<file path="src/rtl/axis_width_pkg.sv">
// Shared definitions for the 512<->256 AXI4-Stream width converters:
// state encodings, width constants and a keep-contiguity helper.
package axis_width_pkg;

  localparam int AXIS_M_DATA_W = 256;
  localparam int AXIS_S_DATA_W = 2 * AXIS_M_DATA_W;
  localparam int AXIS_M_KEEP_W = AXIS_M_DATA_W / 8;
  localparam int AXIS_S_KEEP_W = AXIS_S_DATA_W / 8;

  typedef enum logic [1:0] {
    ST_EMPTY = 2'd0,
    ST_LO    = 2'd1,
    ST_HI    = 2'd2
  } state_e;

  // A keep half is contiguous when its set bits form one run starting at
  // bit 0; adding 1 to such a run clears every bit of it.
  function automatic logic keep_contig(input logic [63:0] keep);
    return ((keep + 64'd1) & keep) == 64'd0;
  endfunction

endpackage

</file>
<file path="src/rtl/axis_width_split.sv">
// AXI4-Stream 512->256 downsizer: each input beat is emitted as a lower then an
// upper half; an all-empty upper half on a packet's last beat is dropped.
module axis_width_split
  import axis_width_pkg::*;
#(
  parameter int M_DATA_WIDTH = AXIS_M_DATA_W,
  parameter int CNT_WIDTH    = 32
) (
  input  logic                      s_axis_aclk,
  input  logic                      s_axis_aresetn,
  input  logic                      s_axis_tvalid,
  output logic                      s_axis_tready,
  input  logic [2*M_DATA_WIDTH-1:0] s_axis_tdata,
  input  logic [M_DATA_WIDTH/4-1:0] s_axis_tkeep,
  input  logic                      s_axis_tlast,
  output logic                      m_axis_tvalid,
  input  logic                      m_axis_tready,
  output logic [M_DATA_WIDTH-1:0]   m_axis_tdata,
  output logic [M_DATA_WIDTH/8-1:0] m_axis_tkeep,
  output logic                      m_axis_tlast,
  output logic [CNT_WIDTH-1:0]      pkt_cnt,
  output logic                      keep_err
);

  localparam int S_DATA_WIDTH = 2 * M_DATA_WIDTH;
  localparam int M_KEEP_WIDTH = M_DATA_WIDTH / 8;
  localparam int S_KEEP_WIDTH = 2 * M_KEEP_WIDTH;

  state_e                    r_state;
  logic [S_DATA_WIDTH-1:0]   r_hold_data;
  logic [S_KEEP_WIDTH-1:0]   r_hold_keep;
  logic                      r_hold_last;
  logic                      r_rdy_en;
  logic [CNT_WIDTH-1:0]      r_pkt_cnt;
  logic                      r_keep_err;

  logic                      w_skip_hi;
  logic                      w_s_hs;
  logic                      w_m_hs;
  logic                      w_finish;
  logic                      w_keep_bad;
  logic [M_KEEP_WIDTH-1:0]   w_in_keep_lo;
  logic [M_KEEP_WIDTH-1:0]   w_in_keep_hi;

  assign w_skip_hi = r_hold_last & (r_hold_keep[S_KEEP_WIDTH-1:M_KEEP_WIDTH] == '0);

  assign m_axis_tvalid = (r_state != ST_EMPTY);
  assign m_axis_tdata  = (r_state == ST_HI) ? r_hold_data[S_DATA_WIDTH-1:M_DATA_WIDTH]
                                            : r_hold_data[M_DATA_WIDTH-1:0];
  assign m_axis_tkeep  = (r_state == ST_HI) ? r_hold_keep[S_KEEP_WIDTH-1:M_KEEP_WIDTH]
                                            : r_hold_keep[M_KEEP_WIDTH-1:0];
  assign m_axis_tlast  = (r_state == ST_HI) ? r_hold_last
                                            : ((r_state == ST_LO) & w_skip_hi);

  // The beat being presented is the final one of the held word, so the slot
  // frees up in the same cycle it is taken downstream.
  assign w_finish = m_axis_tready &
                    ((r_state == ST_HI) | ((r_state == ST_LO) & w_skip_hi));

  assign s_axis_tready = r_rdy_en & ((r_state == ST_EMPTY) | w_finish);

  assign w_s_hs = s_axis_tvalid & s_axis_tready;
  assign w_m_hs = m_axis_tvalid & m_axis_tready;

  assign w_in_keep_lo = s_axis_tkeep[M_KEEP_WIDTH-1:0];
  assign w_in_keep_hi = s_axis_tkeep[S_KEEP_WIDTH-1:M_KEEP_WIDTH];
  assign w_keep_bad   = ((w_in_keep_hi != '0) && (w_in_keep_lo != '1)) ||
                        !keep_contig(64'(w_in_keep_lo)) ||
                        !keep_contig(64'(w_in_keep_hi));

  // NOTE: sequential state is assigned with non-blocking (<=) so every register
  // samples the pre-edge values regardless of statement order.
  always_ff @(posedge s_axis_aclk or negedge s_axis_aresetn) begin
    if (!s_axis_aresetn) begin
      r_state     <= ST_EMPTY;
      // NOTE: the hold register is reset (not just its valid state) because
      // m_axis_tdata/tkeep are driven straight from it and must read 0 in reset.
      r_hold_data <= '0;
      r_hold_keep <= '0;
      r_hold_last <= 1'b0;
      r_rdy_en    <= 1'b0;
      r_pkt_cnt   <= '0;
      r_keep_err  <= 1'b0;
    end else begin
      r_rdy_en <= 1'b1;

      if (w_s_hs) begin
        r_hold_data <= s_axis_tdata;
        r_hold_keep <= s_axis_tkeep;
        r_hold_last <= s_axis_tlast;
        r_state     <= ST_LO;
      end else if (w_finish) begin
        r_state <= ST_EMPTY;
      end else if ((r_state == ST_LO) && m_axis_tready) begin
        r_state <= ST_HI;
      end

      if (w_m_hs && m_axis_tlast) begin
        r_pkt_cnt <= r_pkt_cnt + 1'b1;
      end

      if (w_s_hs && w_keep_bad) begin
        r_keep_err <= 1'b1;
      end
    end
  end

  assign pkt_cnt  = r_pkt_cnt;
  assign keep_err = r_keep_err;

endmodule
</file>
<file path="config.mk">
export PLATFORM = ihp-sg13g2
export DESIGN_NAME = axis_width_split
export DESIGN_NICKNAME = d
export VERILOG_FILES = /design/src/rtl/axis_width_pkg.sv /design/src/rtl/axis_width_split.sv
export SDC_FILE = /design/constraint.sdc
export NUM_CORES = 1
export LEC_CHECK = 0
export BUFFER_PORTS_ARGS = -buffer_cell sg13g2_buf_2
export CAP_MARGIN = 5
export CORE_ASPECT_RATIO = 1.5
export CORE_MARGIN = 20
export CORE_UTILIZATION = 48
export CTS_CLUSTER_SIZE = 4
export DETAILED_ROUTE_END_ITERATION = 8
export HOLD_SLACK_MARGIN = 0.05
export MAX_ROUTING_LAYER = Metal4
export PLACE_DENSITY = 0.79
export SLEW_MARGIN = 15
export SYNTH_ARGS = -nofsm -noshare
export SYNTH_HDL_FRONTEND = slang
export SYNTH_SLANG_ARGS = --single-unit
</file>
<file path="constraint.sdc">
create_clock -name s_axis_aclk -period 1.4 [get_ports s_axis_aclk]
set_input_delay 0.07 -clock s_axis_aclk [delete_from_list [all_inputs] [get_ports s_axis_aclk]]
set_output_delay 0.07 -clock s_axis_aclk [all_outputs]
set_load 0.02 [all_outputs]
</file>
==> flow_summary.yaml, run 1 <==
power_and_ir_drop:
  peakVddDrop_uv: 22490
  p_per_area_nw_per_um2: 1169
  p_leak_uw: 2.683
routing:
  wl_per_cell_um: 53.71
  wl_metal3_um: 84930
  highest_layer: "Metal4"
  firstDrtPassIters: 6
  ant_nets: 0
  num_vias: 28360
  dr_wl_metal4_um: 21350
  wirelength_metal2_um: 100600
  dr.first_iter.drc_count: 3203
  route.detailed.drc: 0
  vias_per_cell: 7.360
  finalWirelength_um: 206900
synth:
  ys_types: 36
  synth_compound_area_share_pct: 0.6225
  ys_warn_count: 1
  syn_nets: 2438
  synthSimpleGateAreaFrac_pct: 3.065
  syn_area_per_cell_sq_um: 27.93
  ys_ff_latch: 613
  synthFlopType: "dfrbpq_1"
  ys_seq_area_share_pct: 57.90
  syn_area_sq_um: 51860
  synth-xor-area-share_pct: 0.8956
  synth_comb_area_leader: "multiplexers"
  muxShareOfSynthArea_pct: 30.27
  synthCells: 1857
finish:
  fillers: 2808
  instances_no_fill: 3853
  area_growth_pct: 60.21
  layout-drive-gt1-share_pct: 36.26
  antennaDiodeCount: 0
  nNetsFinal: 4421
  fin_area_sq_um: 83090
  fin_util_pct: 78.16
timing:
  rsz0062_at_grt: "true"
  fin_skew_ps: 15.86
  holdWs_ps: 203.3
  max_slew.worst_pin.slew_ps: 399.4
  drv_fanout: 1
  post-route-period-util_pct: 137.9
  fmax_mhz: 517.8
  setup-violations-final: 901
  min_period_ps: 1931
  relSlewSlack_pct: 84.07
  slew_viol_final: 0
  setup_slack_ps: -531.3
  hold_viol: 0
floorplanning:
  taps: 0
  core_sq_um: 106300
  die_y_um: 442.6
  ios: 905
  die_area_sq_um: 136500
  start_util_pct: 48.79
  rows: 105
  die_x_um: 308.4
worst_setup_path:
  cpMaxStageDelayCell: "a221oi_1"
  cp.required_ps: 1650
  reg2reg_depth: 11
  path_delay_family: "simple AND/OR/NAND/NOR gates"
  crit_fanout: 7
  crit_path_end_kind: "register"
  critPathLaunch: "r_hold_keep[57]$_DFFE_PN0P_"
  worstReg2RegStart: "r_hold_keep[57]$_DFFE_PN0P_"
  crit_end: "r_hold_data[260]$_DFFE_PN0P_"
  crit_path_start_kind: "register"
  cp_common_cell: "buf_8"
  r2r-end: "r_hold_data[260]$_DFFE_PN0P_"
  critical_path.max_stage_delay_ps: 260
  worstPathArrival_ps: 2190
  worstSetupPathDepth: 11
  crit_path_cell_trace: "or4_1, nor4_2, nand4_1, a221oi_1, nand2_2, buf_8, buf_16, buf_1, buf_8, buf_8, mux2_1"
  worstSetupPathType: "register to register"
  r2r_setup_slack_ps: -530
  crit_buf_inv: 5
global_route:
  overflow: 0
  grt_usage_pct: 23.99
  grt_max_degree: 17
  grt_pass1_wl_um: 262000
  antenna_found_initial: 0
  grt_pass1_vias: 27330
clock_network:
  cts_tree: "done"
  clock_latency_ps: 410
  clock_sinks: 613
  clockBufferDepth: 4
  path_clk_slew_ps: 20
  cts_root_buf: "buf_16"
  cts_buffers: 203
  h-tree-depth: 5
placement:
  pre_cts_slack_ps: -668.0
  io_buffers: 904
  dpl_cell_area_sq_um: 60740
  placedCellCount: 3023
  place_congestion: 0.8453
  hpwl_um: 106900
run:
  drv_cap: 0
outcome:
  status: "complete, but fails checks"
  violations: "max-fanout violations, negative setup slack"
hold_path:
  hold_class: "primary input to asynchronous set/reset pin"
cells in the mapped netlist (4+ instances only):
| library cell | n | area share [%] |
|---|---|---|
| buf_4 | 9 | 0.25 |
| nand4_1 | 22 | 0.46 |
| xor2_1 | 20 | 0.56 |
| nor4_1 | 23 | 0.48 |
| nor2b_1 | 9 | 0.16 |
| nor2_1 | 12 | 0.17 |
| o21ai_1 | 20 | 0.35 |
| nand2_1 | 32 | 0.45 |
| buf_1 | 45 | 0.63 |
| inv_1 | 21 | 0.22 |
| mux2_1 | 864 | 30 |
| or2_1 | 6 | 0.10 |
| buf_2 | 5 | 0.087 |
| or4_1 | 4 | 0.11 |
| nand3_1 | 8 | 0.14 |
| nand2b_1 | 7 | 0.12 |
| xnor2_1 | 12 | 0.34 |
| buf_8 | 6 | 0.27 |
| nor3_1 | 19 | 0.33 |
| buf_16 | 66 | 5.8 |
| and4_1 | 8 | 0.22 |
| dfrbpq_1 | 613 | 58 |
how the worst min path moves through the flow:
stage | end | slack (ps) | cells past startpoint
6_report | r_hold_data[483]$_DFFE_PN0P_ | 200 | 2
3_5_place_dp | r_hold_data[250]$_DFFE_PN0P_ | 260 | 2
5_1_grt | r_hold_data[392]$_DFFE_PN0P_ | 160 | 3
3_3_place_gp | r_hold_data[242]$_DFFE_PN0P_ | 260 | 2
2_1_floorplan | keep_err$_DFFE_PN0P_ | 170 | 0
4_1_cts | r_hold_data[392]$_DFFE_PN0P_ | 150 | 3
per-stage QoR:
| stage | total power [uW] | TNS, ps |
|---|---|---|
| finish | 97160 | -305610 |
| global route | 98810 | -392330 |
| CTS | 92150 | -227480 |
| detailed placement | 59620 | -240160 |
| global placement | 58910 | -227550 |
| floorplan | 51000 | -142140 |
sequential cells by signal, indices dropped and copies added (netlist names):
name         count
r_state          2
keep_err         1
r_rdy_en         1
r_hold_last      1
pkt_cnt         32
r_hold_data    512
r_hold_keep     64
placed cells by master, fill, tap and decap left out, types with 4 or more instances in the layout:
master	count
buf_8	87
nor4_1	14
xor2_1	20
nor2_1	12
nor4_2	11
dfrbpq_1	606
nand2_1	31
mux2_2	9
inv_1	21
or4_1	4
o21ai_1	20
nor3_2	5
nor2b_1	9
buf_1	191
buf_4	51
nand4_1	22
nand2b_1	7
xnor2_1	12
and4_1	8
dlygate4sd3_1	578
mux2_1	856
buf_16	276
nand3_1	8
nor3_1	14
buf_2	942
dfrbpq_2	7
or2_1	6
report_power, final:
group / internal [uW] / switching, uW
Sequential: 35000 / 4430
Clock: 21700 / 8740
Combinational: 14200 / 13100
cells by family after synthesis:
family          count (synthesis)
xor+xnor                       32
compound gates                 32
other cells                     1
buf+inv                       152
simple gates                  162
mux                           865
flops                         613
final cells by class:
class / count / area [sq um] / area share (%)
Clock inverter: 2 / 12.70 / 0.01529
Inverter: 21 / 116.1 / 0.1398
Timing Repair Buffer: 1909 / 25150 / 30.27
Sequential cell: 613 / 30040 / 36.16
Clock buffer: 216 / 9531 / 11.47
Multi-Input combinational cell: 1091 / 18230 / 21.94
Tie cell: 1 / 7.258 / 0.008735
layer usage:
| layer | vias up | track usage, % |
|---|---|---|
| Metal5 | - | - |
| Metal4 | 0 | 2.787 |
| Metal1 | 11210 | - |
| Metal3 | 2409 | 25.61 |
| Metal2 | 14740 | 43.18 |
timing repair:
item | CTS | global route
resized for setup | 253 | 52
endpoints found under the hold margin | 580 | 0
endpoints found under the setup margin | 901 | 901
hold buffers | 578 | 0
pin swaps | 6 | 8
setup buffers | 21 | 18
No activity file was read; power rests on OpenSTA's default activity.
==> run 2, diff against run 1 <==
REMOVE_ABC_BUFFERS = 1   (was default)
==> run 2 against run 1 <==
Effect of this change:
- fmax up 1.0%
- total power down 0.44%
- first-iteration DRC count shrank 3.2%
- clock power barely moved
- worst setup slack gained 19 ps
- combinational power barely moved
- global-route usage is 0.64 points lower
- via count is 0.23% higher
- sequential share of layout area shrank 0.10 points
- the run still ends with max-fanout violations, negative setup slack unresolved
- flip-flop and latch count stayed put
==> flow_summary.yaml, run 2 (synthesis results as in run 1) <==
floorplanning:
  ios: 905
  die_y_um: 442.6
  die_x_um: 308.4
  start_util_pct: 48.79
  taps: 0
  die_area_sq_um: 136500
  rows: 105
  core_sq_um: 106300
routing:
  firstDrtPassIters: 5
  dr.first_iter.drc_count: 3099
  vias_per_cell: 7.381
  wl_per_cell_um: 53.70
  finalWirelength_um: 206800
  route.detailed.drc: 0
  num_vias: 28420
  ant_nets: 0
hold_path:
  hold_class: "primary input to asynchronous set/reset pin"
worst_setup_path:
  cp.required_ps: 1660
  reg2reg_depth: 10
  crit_path_start_kind: "register"
  worstPathArrival_ps: 2170
  crit_fanout: 8
  worstSetupPathType: "register to register"
  crit_path_end_kind: "register"
timing:
  post-route-period-util_pct: 136.6
  fin_skew_ps: 13.91
  tns_ps: -295080
  fmax_mhz: 523.0
  setup-violations-final: 884
  relSlewSlack_pct: 86.07
  min_period_ps: 1912
  drv_fanout: 1
  max_slew.worst_pin.slew_ps: 349.4
  setup_slack_ps: -512.0
  rsz0062_at_grt: "true"
  slew_viol_final: 0
  hold_viol: 0
placement:
  pre_cts_slack_ps: -352.6
  io_buffers: 904
  hpwl_um: 105100
  place_congestion: 0.8367
finish:
  final_common_cell: "buf_2"
  largest_register_ffs: 512
  final_cell_mix: "buf_2, mux2_1, dfrbpq_1, dlygate4sd3_1, buf_16"
  top_register: "r_hold_data"
  layout-drive-gt1-share_pct: 35.53
  area_growth_pct: 60.60
  nNetsFinal: 4425
clock_network:
  cts_tree: "done"
  cts_buffers: 203
  cts_root_buf: "buf_16"
  clockBufferDepth: 4
  h-tree-depth: 5
  clock_latency_ps: 400
  path_clk_slew_ps: 20
  clock_sinks: 613
global_route:
  overflow: 0
  grt_pass1_wl_um: 255700
  grt_pass1_vias: 26450
  grt_max_degree: 17
  antenna_found_initial: 0
  grt_usage_pct: 23.35
power_and_ir_drop:
  peakVddDrop_uv: 18370
  p_total_uw: 96730
  p_leak_uw: 2.673
  p_per_area_nw_per_um2: 1161
run:
  drv_cap: 0
outcome:
  status: "complete, but fails checks"
  violations: "max-fanout violations, negative setup slack"
## run 2: cell count changes in the layout (fill, tap and decap cells not counted), moves of 5 or more
cell,change
buf_4,-18
nor3_2,-5
buf_8,-18
buf_2,+9
nor3_1,+5
dfrbpq_1,+6
buf_16,+19
dfrbpq_2,-6
## run 2: area by class of cell
cell class	instances	area [sq um]
Timing Repair Buffer	1913	25510
Clock buffer	209	9480
Clock inverter	2	12.70
Fill cell	2818	23010
Tie cell	1	7.258
Multi-Input combinational cell	1091	18140
Inverter	21	114.3
Sequential cell	613	30030
Antenna cell	1	5.443
## run 2: per-layer routing
metal   share of wire [%]  up-vias  GRT usage [%]  routed length, um
Metal5                  0        -              -                  0
Metal4                 12        0          2.047              24850
Metal3                 38     2587          22.65              77560
Metal2                 50    14630          45.53             104400
Metal1                  -    11210              -                  -
## run 2: power by group
| group | switching (uW) | internal [uW] |
|---|---|---|
| combinational | 13000 | 13900 |
| sequential | 4360 | 35000 |
| clock | 8760 | 21700 |
| total | 26200 | 70600 |
## run 2: final timing paths
check,from,to,slack [ps]
setup / recovery,r_hold_keep[33]$_DFFE_PN0P_,r_hold_keep[33]$_DFFE_PN0P_,-510
hold / removal,s_axis_aresetn,r_hold_data[88]$_DFFE_PN0P_,160
setup reg to reg,r_hold_keep[33]$_DFFE_PN0P_,r_hold_keep[33]$_DFFE_PN0P_,-510
hold reg to reg,pkt_cnt[2]$_DFFE_PN0P_,pkt_cnt[2]$_DFFE_PN0P_,280
max in group asynchronous,s_axis_aresetn,r_hold_data[160]$_DFFE_PN0P_,580
min in group s_axis_aclk,s_axis_tdata[334],r_hold_data[334]$_DFFE_PN0P_,230
## run 2: through the flow
| step | cell area [sq um] | instances | hold slack (ps) | utilization, % |
|---|---|---|---|---|
| finish | 83290 | 3851 | 160.9 | 78.35 |
| global route | 83290 | 3850 | 168.0 | 78.35 |
| CTS | 80310 | 3801 | 168.3 | 75.55 |
| detailed placement | 60770 | 3004 | 263.1 | 57.16 |
| global placement | 60760 | 3003 | 263.3 | 57.15 |
| floorplan | 48220 | 1726 | 167.0 | - |
## run 2: timing repair
item                       4_1_cts  5_1_grt
setup buffers                    7       50
gates resized for setup         60      193
pin swaps                        4       11
hold buffers                   579        0
hold endpoints to repair       580        0
setup endpoints to repair      895      901
## run 2: critical path, stage by stage (launching register included)
cell      delay, ps
dfrbpq_1        210
or4_1           260
nor4_2          160
nand4_1         150
a221oi_1        260
nand2_2         140
buf_8           140
buf_16          100
buf_1            90
buf_8           100
mux2_1          170
==> run 3, diff against run 2 <==
SKIP_LAST_GASP = 1   (was default)
==> run 3 against run 2 <==
Effect of this change:
- the flow still finishes with violations (max-fanout violations, negative setup slack)
- design area down 0.70%
- routed wire length fell by 1.8%
- fmax increased by 1.8%
- via count down 0.64%
- worst setup slack improved by 34 ps
- combinational power shrank 1%
- critical path depth is the same
- non-clock buffer count is 14 lower
- critical endpoint is now r_hold_data[273]$_DFFE_PN0P_
- largest cell class unchanged
==> flow_summary.yaml, run 3 (synthesis results as in run 1) <==
outcome:
  status: "complete, but fails checks"
  violations: "max-fanout violations, negative setup slack"
timing:
  max_slew.worst_pin.slew_ps: 369.5
  fmax_mhz: 532.5
  rsz0062_at_grt: "true"
  setup-violations-final: 884
  post-route-period-util_pct: 134.1
  hold_viol: 0
  min_period_ps: 1878
  holdWs_ps: 166.1
  drv_fanout: 1
  fin_skew_ps: 14.21
  slew_viol_final: 0
  relSlewSlack_pct: 85.27
  setup_slack_ps: -478.0
routing:
  wl_per_cell_um: 52.92
  finalWirelength_um: 203100
  highest_layer: "Metal4"
  wirelength_metal2_um: 102900
  dr.first_iter.drc_count: 3191
  wl_metal3_um: 76420
  route.detailed.drc: 0
  num_vias: 28240
  firstDrtPassIters: 5
  vias_per_cell: 7.360
  ant_nets: 0
  dr_wl_metal4_um: 23690
global_route:
  grt_usage_pct: 23.07
  antenna_found_initial: 2
  grt_pass1_wl_um: 251700
  grt_pass1_vias: 26200
  grt_max_degree: 17
  overflow: 0
placement:
  place_congestion: 0.8367
  placedCellCount: 3004
  dpl_cell_area_sq_um: 60770
  hpwl_um: 105100
  io_buffers: 904
finish:
  fin_area_sq_um: 82710
  nNetsFinal: 4411
  final_cell_mix: "buf_2, mux2_1, dfrbpq_1, dlygate4sd3_1, buf_16"
  fillers: 2897
  layout-drive-gt1-share_pct: 35.45
  instances_no_fill: 3837
  ff_latch_area_sq_um: 30030
  fin_util_pct: 77.81
  final_common_cell: "buf_2"
  top_register: "r_hold_data"
  multi_input_area_sq_um: 18130
  largest_register_ffs: 512
  area_growth_pct: 59.48
worst_setup_path:
  crit_path_start_kind: "register"
  crit_fanout: 8
  worstSetupPathType: "register to register"
  critical_path.max_stage_delay_ps: 270
  worstPathArrival_ps: 2140
  cp_common_cell: "buf_16"
  cp.required_ps: 1660
  crit_path_cell_trace: "or4_1, nor4_2, nand4_1, a221oi_1, nand2_2, buf_16, buf_16, buf_16, buf_1, mux2_1"
  crit_path_end_kind: "register"
  cpMaxStageDelayCell: "or4_1"
clock_network:
  clock_latency_ps: 400
  h-tree-depth: 5
  clockBufferDepth: 4
  clock_sinks: 613
  cts_buffers: 203
  cts_root_buf: "buf_16"
  cts_tree: "done"
  path_clk_slew_ps: 20
floorplanning:
  die_area_sq_um: 136500
  core_sq_um: 106300
  die_x_um: 308.4
  die_y_um: 442.6
  rows: 105
  taps: 0
  ios: 905
  start_util_pct: 48.79
power_and_ir_drop:
  pwr-share-clk_pct: 31.5
  peakVddDrop_uv: 29690
  p_int_uw: 70410
  p_comb_share_pct: 27.6
  switching_share_pct: 26.85
  p_sw_uw: 25840
  p_per_area_nw_per_um2: 1164
  p_total_uw: 96250
  p_leak_uw: 2.687
  p_seq_share_pct: 40.9
run:
  drv_cap: 0
hold_path:
  hold_class: "primary input to asynchronous set/reset pin"
[run 3: cell types whose count changed in the layout (fill, tap and decap cells not counted)]
cell    change
buf_1       -6
buf_16     -17
buf_2       -2
buf_8      +11
mux2_1      -1
mux2_2      +1
nor4_1      +1
nor4_2      -1
[run 3: repair_timing]
action                     in CTS  in global routing
gates resized for setup        41                182
setup buffers                   7                 36
hold buffers                  579                  0
hold endpoints to repair      580                  0
pin swaps                       4                 10
setup endpoints to repair     895                901
[run 3: worst paths after layout]
kind	slack, ps	start	end	cells past startpoint
min in group s_axis_aclk	230	s_axis_tdata[181]	r_hold_data[181]$_DFFE_PN0P_	3
max in group asynchronous	600	s_axis_aresetn	r_hold_data[107]$_DFFE_PN0P_	6
hold / removal	170	s_axis_aresetn	r_hold_data[88]$_DFFE_PN0P_	2
setup reg to reg	-480	r_hold_keep[33]$_DFFE_PN0P_	r_hold_data[273]$_DFFE_PN0P_	10
setup / recovery	-480	r_hold_keep[33]$_DFFE_PN0P_	r_hold_data[273]$_DFFE_PN0P_	10
hold reg to reg	290	pkt_cnt[2]$_DFFE_PN0P_	pkt_cnt[2]$_DFFE_PN0P_	1
[run 3: cell type report]
cell class	instances	share of cell area, %
sequential	613	36.31
inverter	21	0.1382
timing repair buffer	1899	30.14
tie	1	0.008775
clock buffer	209	11.46
antenna	1	0.006581
multi-input combinational	1091	21.92
clock inverter	2	0.01536
[run 3: critical path: cells and delay by family, from the launching register on]
kind	cells	cell delay (ps)
and+or+nand+nor	4	730
buffers and inverters	4	400
AOI/OAI and AO/OA	1	230
muxes	1	190
DFF	1	180
[run 3: power by group through the flow]
stage	clock network [uW]	registers (uW)	logic (uW)
2_1_floorplan	0	33900	14000
3_3_place_gp	0	37600	21200
3_5_place_dp	0	38000	21500
4_1_cts	29200	38100	23400
5_1_grt	30900	39700	27400
6_report	30300	39400	26600
[run 3: stage by stage]
stage,worst slack [ps],setup TNS (ps)
6_report,-478.0,-270880
3_5_place_dp,-352.6,-171080
3_3_place_gp,-331.2,-167320
4_1_cts,-356.6,-205480
2_1_floorplan,-6888,-5650370
5_1_grt,-584.0,-377380
[run 3: metal layers]
metal / GRT usage (%) / up-vias
Metal2: 44.73 / 14520
Metal4: 2.562 / 0
Metal1: - / 11190
Metal5: - / -
Metal3: 22.14 / 2531
